## config.mk

```make
export PLATFORM = asap7
export DESIGN_NAME = serial_tx_piso
export DESIGN_NICKNAME = d
export VERILOG_FILES = /design/src/rtl/serial_tx_piso.sv
export SDC_FILE = /design/constraint.sdc
export NUM_CORES = 1
export LEC_CHECK = 0
export BUFFER_PORTS_ARGS = -buffer_cell BUFx2_ASAP7_75t_R
export CAP_MARGIN = 10
export CORE_AREA = 1 1 6.1 6.3
export CORNER = BC
export DETAILED_ROUTE_END_ITERATION = 10
export DIE_AREA = 0 0 7.1 7.3
export GPL_TIMING_DRIVEN = 0
export HOLD_SLACK_MARGIN = 5.0
export PLACE_DENSITY = 0.81
export SLEW_MARGIN = 20
export SYNTH_ARGS = -nofsm -noshare
export SYNTH_HDL_FRONTEND = slang
export SYNTH_SLANG_ARGS = --single-unit
```

## constraint.sdc

```tcl
# times in ps, capacitances in fF
create_clock -name clk -period 385 [get_ports clk]
set_input_delay 38.5 -clock clk [delete_from_list [all_inputs] [get_ports clk]]
set_output_delay 38.5 -clock clk [all_outputs]
set_load 2 [all_outputs]
```

## src/rtl/serial_tx_piso.sv

```systemverilog
// -----------------------------------------------------------------------------
// serial_tx_piso
// Parallel-in / serial-out frame transmitter for a single-wire serial link.
// A DATA_W-bit word is taken over a valid/ready handshake and sent out
// LSB first. The frame is one start bit (0), the payload bits, then one stop
// bit (1). Each serial bit is held for CLKS_PER_BIT clocks. The line idles
// high.
//
// Ports
//   clk        rising-edge clock, single clock domain
//   reset      synchronous active-high reset; takes priority over everything
//   tx_data    word to send; sampled only on an accept edge
//   tx_valid   producer has a word on tx_data
//   tx_ready   block can accept a word (accept = tx_valid & tx_ready at an edge)
//   tx_serial  registered serial line, idle level 1
//   tx_busy    high while a frame is in progress
//   tx_done    one-clock pulse in the cycle after the frame's final edge
//
// All outputs are registered. The frame lasts (DATA_W+2)*CLKS_PER_BIT clocks,
// counted from the accept edge to the edge that raises tx_ready again.
// -----------------------------------------------------------------------------
module serial_tx_piso #(
  parameter int DATA_W       = 8,
  parameter int CLKS_PER_BIT = 4
) (
  input  logic              clk,
  input  logic              reset,
  input  logic [DATA_W-1:0] tx_data,
  input  logic              tx_valid,
  output logic              tx_ready,
  output logic              tx_serial,
  output logic              tx_busy,
  output logic              tx_done
);

  // The divider needs at least one bit, even when CLKS_PER_BIT is 1 and it
  // never leaves zero.
  localparam int DIV_W = (CLKS_PER_BIT > 1) ? $clog2(CLKS_PER_BIT) : 1;
  localparam int BIT_W = $clog2(DATA_W) + 1;

  localparam logic [DIV_W-1:0] DIV_LAST = DIV_W'(CLKS_PER_BIT - 1);
  localparam logic [BIT_W-1:0] BIT_LAST = BIT_W'(DATA_W - 1);

  typedef enum logic [1:0] {
    IDLE,
    START,
    DATA,
    STOP
  } state_t;

  state_t            state;
  logic [DIV_W-1:0]  div_cnt;
  logic [BIT_W-1:0]  bit_cnt;
  logic [DATA_W-1:0] shreg;
  logic [DATA_W-1:0] shreg_next;
  logic              div_last;

  // Shifted copy of the payload. Taking the next bit from here rather than
  // from shreg[1] keeps DATA_W = 1 legal.
  assign shreg_next = shreg >> 1;

  // High on the last clock of the current bit period; that edge advances the
  // state or the bit index.
  assign div_last = (div_cnt == DIV_LAST);

  // NOTE: sequential state uses non-blocking assignments only, so every
  // register in this block sees the values from before the edge.
  always_ff @(posedge clk) begin
    if (reset) begin
      // NOTE: shreg is deliberately left out of reset. It is pure payload,
      // always reloaded on accept, and never observed while IDLE.
      state     <= IDLE;
      div_cnt   <= '0;
      bit_cnt   <= '0;
      tx_serial <= 1'b1;
      tx_ready  <= 1'b1;
      tx_busy   <= 1'b0;
      tx_done   <= 1'b0;
    end else begin
      // tx_done is a single-cycle strobe. Only the final STOP edge sets it.
      tx_done <= 1'b0;

      case (state)
        IDLE: begin
          div_cnt <= '0;
          bit_cnt <= '0;
          if (tx_valid && tx_ready) begin
            shreg     <= tx_data;
            state     <= START;
            tx_serial <= 1'b0;
            tx_ready  <= 1'b0;
            tx_busy   <= 1'b1;
          end
        end

        START: begin
          if (div_last) begin
            div_cnt   <= '0;
            state     <= DATA;
            tx_serial <= shreg[0];
          end else begin
            div_cnt <= div_cnt + 1'b1;
          end
        end

        DATA: begin
          if (div_last) begin
            div_cnt <= '0;
            if (bit_cnt == BIT_LAST) begin
              state     <= STOP;
              tx_serial <= 1'b1;
            end else begin
              shreg     <= shreg_next;
              tx_serial <= shreg_next[0];
              bit_cnt   <= bit_cnt + 1'b1;
            end
          end else begin
            div_cnt <= div_cnt + 1'b1;
          end
        end

        STOP: begin
          if (div_last) begin
            div_cnt  <= '0;
            state    <= IDLE;
            tx_ready <= 1'b1;
            tx_busy  <= 1'b0;
            tx_done  <= 1'b1;
          end else begin
            div_cnt <= div_cnt + 1'b1;
          end
        end

        default: begin
          state     <= IDLE;
          div_cnt   <= '0;
          bit_cnt   <= '0;
          tx_serial <= 1'b1;
          tx_ready  <= 1'b1;
          tx_busy   <= 1'b0;
        end
      endcase
    end
  end

endmodule

```

Yosys cells after proc, flatten, opt, wreduce, memory -nomap -nowiden
Cells that the tools add are included.
- register bits: 20
- output and inout bits: 4
- word-level logic and storage cells: 61
- add/subtract/negate cells: 2
- equality and inequality tests: 11
- mux-type cells: 26
- bitwise operators: 2
- reductions and logical operators: 12
- operators by type and width (kind ; number):
    8-bit 2-to-1 mux ; 3
    8-bit case mux with 2 select lines ; 1
    2-bit 2-to-1 mux ; 6
    2-bit != test (second input constant) ; 6
    5-bit AND reduction ; 2
    1-bit 2-to-1 mux ; 8
    4-bit 2-to-1 mux ; 2
    2-bit case mux with 4 select lines ; 1
    4-bit case mux with 2 select lines ; 1
    2-bit == test (second input constant) ; 3
    3-bit AND reduction ; 2
    4-bit by 1-bit adder with 4-bit output (second input constant) ; 1
    4-bit by 3-bit == test with 1-bit output (second input constant) ; 1
    1-bit case mux with 2 select lines ; 2
    2-bit case mux with 2 select lines ; 1
    4-bit AND reduction ; 1
    2-bit nonzero test ; 2
    1-bit case mux with 3 select lines ; 1
    3-bit nonzero test ; 1
    3-bit OR reduction ; 1
    2-bit by 1-bit adder with 2-bit output (second input constant) ; 1
    2-bit by 1-bit == test with 1-bit output (second input constant) ; 1
    2-bit logical NOT ; 1
    1-bit NOT ; 2
    2 further kinds ; 2

Logic depth before layout (Yosys ltp)
Gate-level depths: netlist of the first run.
- depth in word-level cells: 4
- depth in mapped cells: 8
- depth with buffers taken out: 5

Worst setup path before layout of the first run
OpenSTA, ideal clock, no wires.
- kind: register to register
- from: reg bit_cnt[1]
- to: reg shreg[5]
- arrival time: 169.7 ps
- data required time: 370.0 ps
- slack: 200.3 ps
- stages on the path, launching flop included: 8
- path buffers: 2
- path through: DFFHQNx1 -> NOR3x1 -> AND4x1 -> OR4x1 -> BUFx6f -> BUFx12f -> NAND2x2 -> OA21x2
- cells in the longest elaborated chain, start to end: 3
- ends and longest elaborated chain (item ; line ; text):
    start: declaration ; 53 ; logic [BIT_W-1:0] bit_cnt;
    start signal: assignment ; 115 ; bit_cnt <= bit_cnt + 1'b1;
    4-bit by 3-bit == test with 1-bit output ; 109 ; if (bit_cnt == BIT_LAST) begin
    2-bit != test (no source line) ; -- ;
    5-bit AND reduction (no source line) ; -- ;
    end signal: assignment ; 88 ; shreg <= tx_data;
    end signal: assignment ; 113 ; shreg <= shreg_next;
    end: declaration ; 54 ; logic [DATA_W-1:0] shreg;
No other way between the ends.
A chain may end at the register's enable or synchronous reset.

Worst setup path after layout of the first run
Ends and elaborated chain as after synthesis.

==> results of run 1 <==
==> Yosys cell counts <==
cell type / instances
AO21x1: 11
OR3x1: 6
AOI21x1: 2
AND5x1: 1
XNOR2x2: 2
OA211x2: 1
BUFx6f: 3
BUFx2: 2
NOR2x1: 14
AND2x2: 2
NAND2x1: 8
AO221x1: 1
NOR3x1: 1
INVx1: 14
OA21x2: 10
XOR2x2: 1
AND2x4: 1
AND4x1: 1
DFFHQNx1: 20
OR2x2: 1
OR4x1: 2
AO32x1: 1
AOI211x1: 2
INVx3: 1
OAI21x1: 2
BUFx12f: 1
AND3x1: 4
NAND2x2: 1
==> registers in the layout, summed over array words and instances (netlist names) <==
register and count:
tx_ready 1, shreg 8, bit_cnt 4, tx_serial 1, div_cnt 2, state 2
tx_busy 1, tx_done 1
==> critical path, cell delays in order, from the launching register on <==
cell	delay [ps]
DFFHQNx1	51
NOR3x1	22
AND4x1	24
OR4x1	30
BUFx6f	18
BUFx12f	16
NAND2x2	7
OA21x2	16
==> per-layer routing <==
metal / track usage, % / routed length (µm)
M7: 0 / 0
M6: 0 / 0
M5: 2.477 / 10
M4: 1.787 / 15
M3: 11.41 / 106
M2: 12.76 / 93
==> stage by stage <==
step / std cells / utilization, %
global placement: 168 / 66.33
detailed placement: 168 / 66.33
floorplan: 116 / -
CTS: 171 / 67.18
finish: 171 / 67.18
global route: 171 / 67.18
==> cell families (layout without fill, tap and decap cells) <==
logic type      Yosys count  in the layout  synth area share (%)
simple gates             42             42                 26.32
compound gates           30             30                 21.25
buf+inv                  21             38                 10.23
flops                    20             20                 38.99
xor+xnor                  3              3                 3.216
==> final timing paths <==
check | to | slack, ps | start | depth (start not counted)
worst max-delay path | shreg[5] | 193 | bit_cnt[1] | 7
worst min-delay path | shreg[7] | 16 | tx_data[7] | 3
worst max register to register | shreg[5] | 193 | bit_cnt[1] | 7
worst min register to register | shreg[7] | 38 | shreg[7] | 1
==> final cells by class <==
cell class	count	area (µm²)	share of cell area, %
multi-input combinational	75	7.596	43.89
sequential	20	5.832	33.70
tap	38	1.108	6.403
timing repair buffer	14	1.021	5.897
buffer	6	0.8456	4.886
inverter	15	0.6853	3.960
clock buffer	3	0.2187	1.264
==> power by group <==
group	leakage (µW)	internal, µW	switching (µW)	total, µW
combinational	0.00712	23.0	16.8	39.8
sequential	0.00306	92.2	7.85	100
clock	0.000130	10.7	22.6	33.3
total	0.0103	126	47.3	173
==> results.toml, run 1 <==
[run_status]
status = "completed"

[logic_synthesis]
synth_area_leaders = "DFFHQNx1, NOR2x1, OA21x2"
synth_seq_area_share_pct = 38.99
synth_area_um2 = 14.96
ys_ff_latch = 20
synth_cell_type_count = 28
synth_cells = 116
yosys.area.top_type_share_pct = 38.99
ys_warn_count = 1
yosysTopAreaCell = "DFFHQNx1"
synth_fp_nets = 127
synth.avg_cell_area_um2 = 0.1290

[cts]
clk_path_buf_depth = 2
hold_buffers = 0
cts_tree = "built"
clkSinkCount = 20
cts-buffers-inserted = 3
clk_pin_slew_ps = 23
cts_setup_buffers = 0
htree_levels = 1
clock_latency_ps = 33
cts_root_buf = "BUFx2"
cts_resized = 0

[routing]
via_count = 1014
route.detailed.drc = 0
ant_nets = 0
drt_wl_total_um = 225
first_pass_iters = 2
vias_per_cell = 5.930
routedWlPerCell_um = 1.316
drt_iter0_drc = 39

[floorplan]
initial_core_util_pct = 58.06
core.rowCount = 19
ios = 15
die_area_um2 = 51.83
die_y_um = 7.300
core_area_um2 = 25.76
die_w_um = 7.100

[cells_and_area]
drive_gt1_share_pct = 32.33
mostFrequentLayoutCells = "DFFHQNx1, BUFx2, INVx1, NOR2x1, AO21x1"
n_antenna_cell = 0
nFillCells = 155
layout.nets = 146
final_cell_area_um2 = 17.31
syn_to_final_growth_pct = 15.69
layout_commonest_cell = "DFFHQNx1"

[worst_setup_path]
crit_type = "flop to flop"
cp-end-kind = "flop"
crit_path_max_fanout = 10
critPathLaunchType = "flop"
required_ps = 414
arrival_ps = 221

[timing]
worst_slack_ps = 193.0
setup_tns_ps = 0
setup_viol = 0
worst-slew-pin-transition_ps = 61.87
fmax_mhz = 5207
fin_crit_sh_pct = 49.88
hold_viol = 0
slew_headroom_pct = 80.67
clock_skew_ps = 1.983
period_minus_slack_ps = 192.0
maxSlewViolCount = 0
hold_slack_ps = 16.23
rsz0062_at_grt = "false"

[power]
p_per_area_nw_per_um2 = 10010
fin_total_pwr_uw = 173.2
ir_drop_uv = 4421
p_leak_uw = 0.01031

[place]
dp_slack_ps = 191.5
placed_cell_area_um2 = 17.09
dpl.hpwl_um = 167.8
port_buffers = 14
gp_congestion = 0.4629

[grt]
grt_max_degree = 11
grt_overflow = 0
grt_usage_pct = 5.816
grt_pass1_vias = 970
grt_pass1_wl_um = 390

[hold_path]
min_path_type = "input pin to flop"

[job]
max_cap_viol_count = 0
Note: power is estimated with default switching activity, not from simulation.
==> run 2: changes to the inputs <==
ABC_AREA = 1   (was unset)
CORE_AREA = 1 1 5.3 9.7   (was 1 1 6.1 6.3)
DIE_AREA = 0 0 6.3 10.7   (was 0 0 7.1 7.3)
PLACE_DENSITY = 0.73   (was 0.81)
clock period = 170 ps   (was 385 ps; I/O delays follow)
==> results.toml, run 2 <==
[place]
gp_congestion = 0.5097
port_buffers = 13
dpl.hpwl_um = 233.1
dp_slack_ps = -8.920

[cells_and_area]
mostFrequentLayoutCells = "NAND2x1, BUFx2, INVx1, OAI21x1, DFFHQNx1"
layout.nets = 189
syn_to_final_growth_pct = 25.99
top_register = "shreg"
drive_gt1_share_pct = 32.20
n_antenna_cell = 0
largest_reg_flops = 8
reg.largest.list = "shreg x8, bit_cnt x4"
layout_commonest_cell = "NAND2x1"

[grt]
grt_usage_pct = 5.681
grt_pass1_wl_um = 501
grt_max_degree = 13
grt_overflow = 0
grt_pass1_vias = 1262

[logic_synthesis]
synth_area_leaders = "DFFHQNx1, NAND2x1, OAI21x1"
synth_most_common_cell = "NAND2x1"
synth_cells = 145
synth_area_um2 = 18.07
synth_seq_area_share_pct = 32.28
ys_ff_latch = 20
synth_ff_type = "DFFHQNx1"
synth.avg_cell_area_um2 = 0.1246
ys_warn_count = 1
synth_common_cells = "NAND2x1, DFFHQNx1, INVx1, OAI21x1, NOR2x1"
synth-async-reset-ratio_pct = 0
synth_cell_type_count = 22
yosys.area.top_type_share_pct = 32.28
yosysTopAreaCell = "DFFHQNx1"
synth_fp_nets = 156

[worst_setup_path]
crit_path_max_fanout = 10
r2r_cells = 7
required_ps = 198
critPathTopFamily = "simple AND/OR/NAND/NOR gates"
path_buf_inv = 2
crit_type = "flop to flop"
cp-end-kind = "flop"
r2r-end = "shreg[3]"
worst_path_max_delay_cell = "DFFHQNx1"
arrival_ps = 191
critPathLaunchType = "flop"
r2r_start = "bit_cnt[1]"
crit_chain = "NOR2x2, INVx2, NOR2x1, AOI21x1, BUFx4f, NAND3x1, NAND2x1"
max_stage_delay_ps = 49
rrSetupSlack_ps = 7

[routing]
wl_m4_um = 14
route.detailed.drc = 0
first_pass_iters = 2
via_count = 1210
ant_nets = 0
drt_wl_total_um = 296
drt-m2-wl_um = 96
vias_per_cell = 5.063
routedWlPerCell_um = 1.238
route.m3.wl_um = 178
drt_iter0_drc = 8

[hold_path]
min_path_type = "input pin to flop"
hp-start = "tx_data[7]"
holdPathEnd = "shreg[7]"
hold_depth = 4

[timing]
period_minus_slack_ps = 163.1
hold_viol = 0
fin_crit_sh_pct = 95.92
slew_headroom_pct = 86.71
rsz0062_at_grt = "false"
setup_viol = 0
worst-slew-pin-transition_ps = 42.53
fmax_mhz = 6133
maxSlewViolCount = 0
clock_skew_ps = 3.492
worst_slack_ps = 6.939

[job]
max_cap_viol_count = 0

[cts]
clkSinkCount = 20
cts-buffers-inserted = 3
clock_latency_ps = 36
cts_root_buf = "BUFx2"
cts_tree = "built"
clk_path_buf_depth = 2
htree_levels = 1
clk_pin_slew_ps = 28

[floorplan]
die_w_um = 6.300
die_area_um2 = 67.41
ios = 15
initial_core_util_pct = 50.59
core.rowCount = 31
die_y_um = 10.70
core_area_um2 = 35.71

[power]
ir_drop_uv = 7664
swShare_pct = 34.53
p_per_area_nw_per_um2 = 19340
fin_total_pwr_uw = 440.2
combPwrFrac_pct = 27.7
power_switching_uw = 152.0
power.sequential.fraction_pct = 52.1
p_clk_share_pct = 20.2
p_leak_uw = 0.01422
p_int_uw = 288.2

[run_status]
status = "completed"
==> run 2: area by class of cell <==
cell class	count	area, µm²
timing repair buffer	28	2.449
inverter	24	1.239
fill	204	12.95
clock buffer	3	0.2187
sequential	20	5.861
multi-input combinational	96	10.44
clock inverter	1	0.07290
tap	62	1.808
buffer	5	0.6707
==> run 2: worst max-delay path by stage <==
stage	start	endpoint	slack, ps	cells after the start
floorplan	state[1]	shreg[0]	4	7
global placement	state[1]	shreg[3]	-7	7
detailed placement	state[1]	shreg[3]	-9	7
CTS	bit_cnt[2]	shreg[3]	1	7
global route	state[1]	shreg[7]	2	6
finish	bit_cnt[1]	shreg[3]	7	7
==> run 2: power by group through the flow <==
stage,logic (µW),registers (µW),clock network (µW)
6_report,122,229,88.8
2_1_floorplan,99.4,235,0
3_3_place_gp,113,236,0
4_1_cts,122,230,88.5
3_5_place_dp,115,237,0
5_1_grt,128,231,92.8
==> run 2: worst reg2reg max path, stage by stage, from the launching register on <==
cell and delay, ps:
DFFHQNx1 49, NOR2x2 18, INVx2 12, NOR2x1 13, AOI21x1 16, BUFx4f 25
NAND3x1 13, NAND2x1 9
==> run 2: cells by family after synthesis <==
logic type / count (synthesis) / share of synthesized area [%]
AOI/OAI and AO/OA: 34 / 21.79
buffers and inverters: 29 / 10.25
DFF: 20 / 32.28
and+or+nand+nor: 62 / 35.67
==> run 2: repair_timing <==
action,4_1_cts,5_1_grt
resized for setup,3,2
pin swaps,1,2
setup buffers,4,8
setup endpoints to repair,12,12
hold buffers,3,0
hold endpoints to repair,6,0
==> run 2: per-layer routing <==
layer  vias to the layer above  share of wire [%]  track usage, %
M7                           -                  0               0
M6                           0                  0               0
M4                           6                4.7           1.279
M3                          34                 60           14.70
M2                         650                 32           8.997
M1                         520                  -               -
M5                           0                2.4           1.871
==> run 2: metrics by stage <==
stage / util, % / hold WS [ps] / instances / setup TNS [ps] / cell area, µm²
floorplan: - / 25.14 / 145 / 0 / 18.06
global placement: 58.31 / 26.66 / 220 / -66.29 / 20.82
detailed placement: 58.31 / 26.76 / 220 / -86.69 / 20.82
CTS: 61.29 / 8.895 / 231 / 0 / 21.88
global route: 63.74 / 9.370 / 239 / 0 / 22.76
finish: 63.74 / 8.215 / 239 / 0 / 22.76
==> run 3: changes to the inputs <==
CELL_PAD_IN_SITES_DETAIL_PLACEMENT = 2   (was unset)
CELL_PAD_IN_SITES_GLOBAL_PLACEMENT = 2   (was unset)
CORE_AREA = 1 1 6.3 11.7   (was 1 1 5.3 9.7)
CTS_CLUSTER_SIZE = 24   (was unset)
DIE_AREA = 0 0 7.3 12.7   (was 0 0 6.3 10.7)
RECOVER_POWER = 25   (was unset)
==> results.toml, run 3 (same netlist as run 2, synthesis figures left out) <==
[routing]
routedWlPerCell_um = 1.316
vias_per_cell = 4.800
ant_nets = 0
drt_wl_total_um = 329
route.m3.wl_um = 176
first_pass_iters = 2
via_count = 1200
drt_iter0_drc = 4
wl_m4_um = 11
drt-m2-wl_um = 129
route.detailed.drc = 0
top_layer = "M5"

[grt]
grt_pass1_wl_um = 554
grt_usage_pct = 4.755
grt_pass1_vias = 1288
grt_max_degree = 12
grt_overflow = 0

[cts]
cts-buffers-inserted = 3
clock_latency_ps = 35
clk_path_buf_depth = 2
clkSinkCount = 20
clk_pin_slew_ps = 26
cts_tree = "built"
htree_levels = 1
cts_root_buf = "BUFx2"

[job]
max_cap_viol_count = 0

[cells_and_area]
post-route-util_pct = 41.29
syn_to_final_growth_pct = 26.07
mostFrequentLayoutCells = "NAND2x1, BUFx2, INVx1, OAI21x1, DFFHQNx1"
layout_commonest_cell = "NAND2x1"
drive_gt1_share_pct = 30.23
top_register = "shreg"
reg.largest.list = "shreg x8, bit_cnt x4"
layout.nets = 184
largest_reg_flops = 8
final_cell_area_um2 = 22.77
n_antenna_cell = 0

[timing]
slew_headroom_pct = 83.71
worst-slew-pin-transition_ps = 52.12
maxSlewViolCount = 0
hold_viol = 0
period_minus_slack_ps = 161.6
rsz0062_at_grt = "false"
clock_skew_ps = 2.320
setup_viol = 0
fin_crit_sh_pct = 95.04
fmax_mhz = 6189

[power]
fin_total_pwr_uw = 449.7
ir_drop_uv = 6244
p_leak_uw = 0.01347
p_per_area_nw_per_um2 = 19750

[place]
gp_congestion = 0.4784
dpl.hpwl_um = 247.6
placed_cell_area_um2 = 21.29
port_buffers = 13

[run_status]
status = "completed"

[floorplan]
ios = 15
die_w_um = 7.300
die_area_um2 = 92.71
core_area_um2 = 55.16
die_y_um = 12.70
core.rowCount = 39
initial_core_util_pct = 32.75

[worst_setup_path]
crit_path_max_fanout = 11
required_ps = 198
arrival_ps = 189
crit_type = "flop to flop"
critPathLaunchType = "flop"
cp-end-kind = "flop"

[hold_path]
min_path_type = "input pin to flop"
[run 3: timing repair]
item | in CTS | in global routing
resized for setup | 3 | 5
setup buffers | 4 | 2
endpoints found under the setup margin | 12 | 12
endpoints found under the hold margin | 6 | 0
cloned | 0 | 1
hold buffers | 3 | 0
pin swaps | 1 | 1
[run 3: power by group]
group | internal, µW | switching [µW] | leakage (µW)
registers | 211 | 17.9 | 0.00325
clock network | 38.2 | 59.3 | 0.000217
logic | 49.6 | 73.3 | 0.0100
[run 3: path summary, 6_finish.rpt]
check                                 from       end  slack [ps]  cells after the start
worst max-delay path              state[1]  shreg[3]           8                      6
worst min-delay path            tx_data[7]  shreg[7]           9                      4
worst max register to register    state[1]  shreg[3]           8                      6
worst min register to register     tx_busy   tx_busy          36                      1
[run 3: cell type report]
cell class / instances / area (µm²)
Buffer: 5 / 0.6998
Clock buffer: 4 / 0.3353
Fill cell: 382 / 32.38
Inverter: 24 / 1.239
Multi-Input combinational cell: 96 / 10.44
Sequential cell: 20 / 5.861
Tap cell: 78 / 2.274
Timing Repair Buffer: 23 / 1.925
[run 3: routing by layer]
metal	global-route usage, %	up-vias
M6	0	0
M7	0	-
M4	1.300	14
M5	2.048	0
M2	9.679	652
M3	10.02	24
M1	-	510
[run 3: metrics by stage]
step / worst slack [ps] / hold WS, ps / std cells / TNS, ps
global route: 1.082 / 7.099 / 250 / 0
global placement: -9.992 / 27.30 / 236 / -98.60
floorplan: 4.188 / 25.14 / 145 / 0
finish: 8.424 / 8.648 / 250 / 0
detailed placement: -11.07 / 27.54 / 236 / -113.6
CTS: 0.7309 / 7.964 / 247 / 0
[run 3: critical path: stages (launching register included)]
cell,delay (ps)
DFFHQNx2,61
INVx3,15
NAND2x2,19
BUFx6f,22
OAI21x1,11
NAND3x1,10
NAND2x1,9
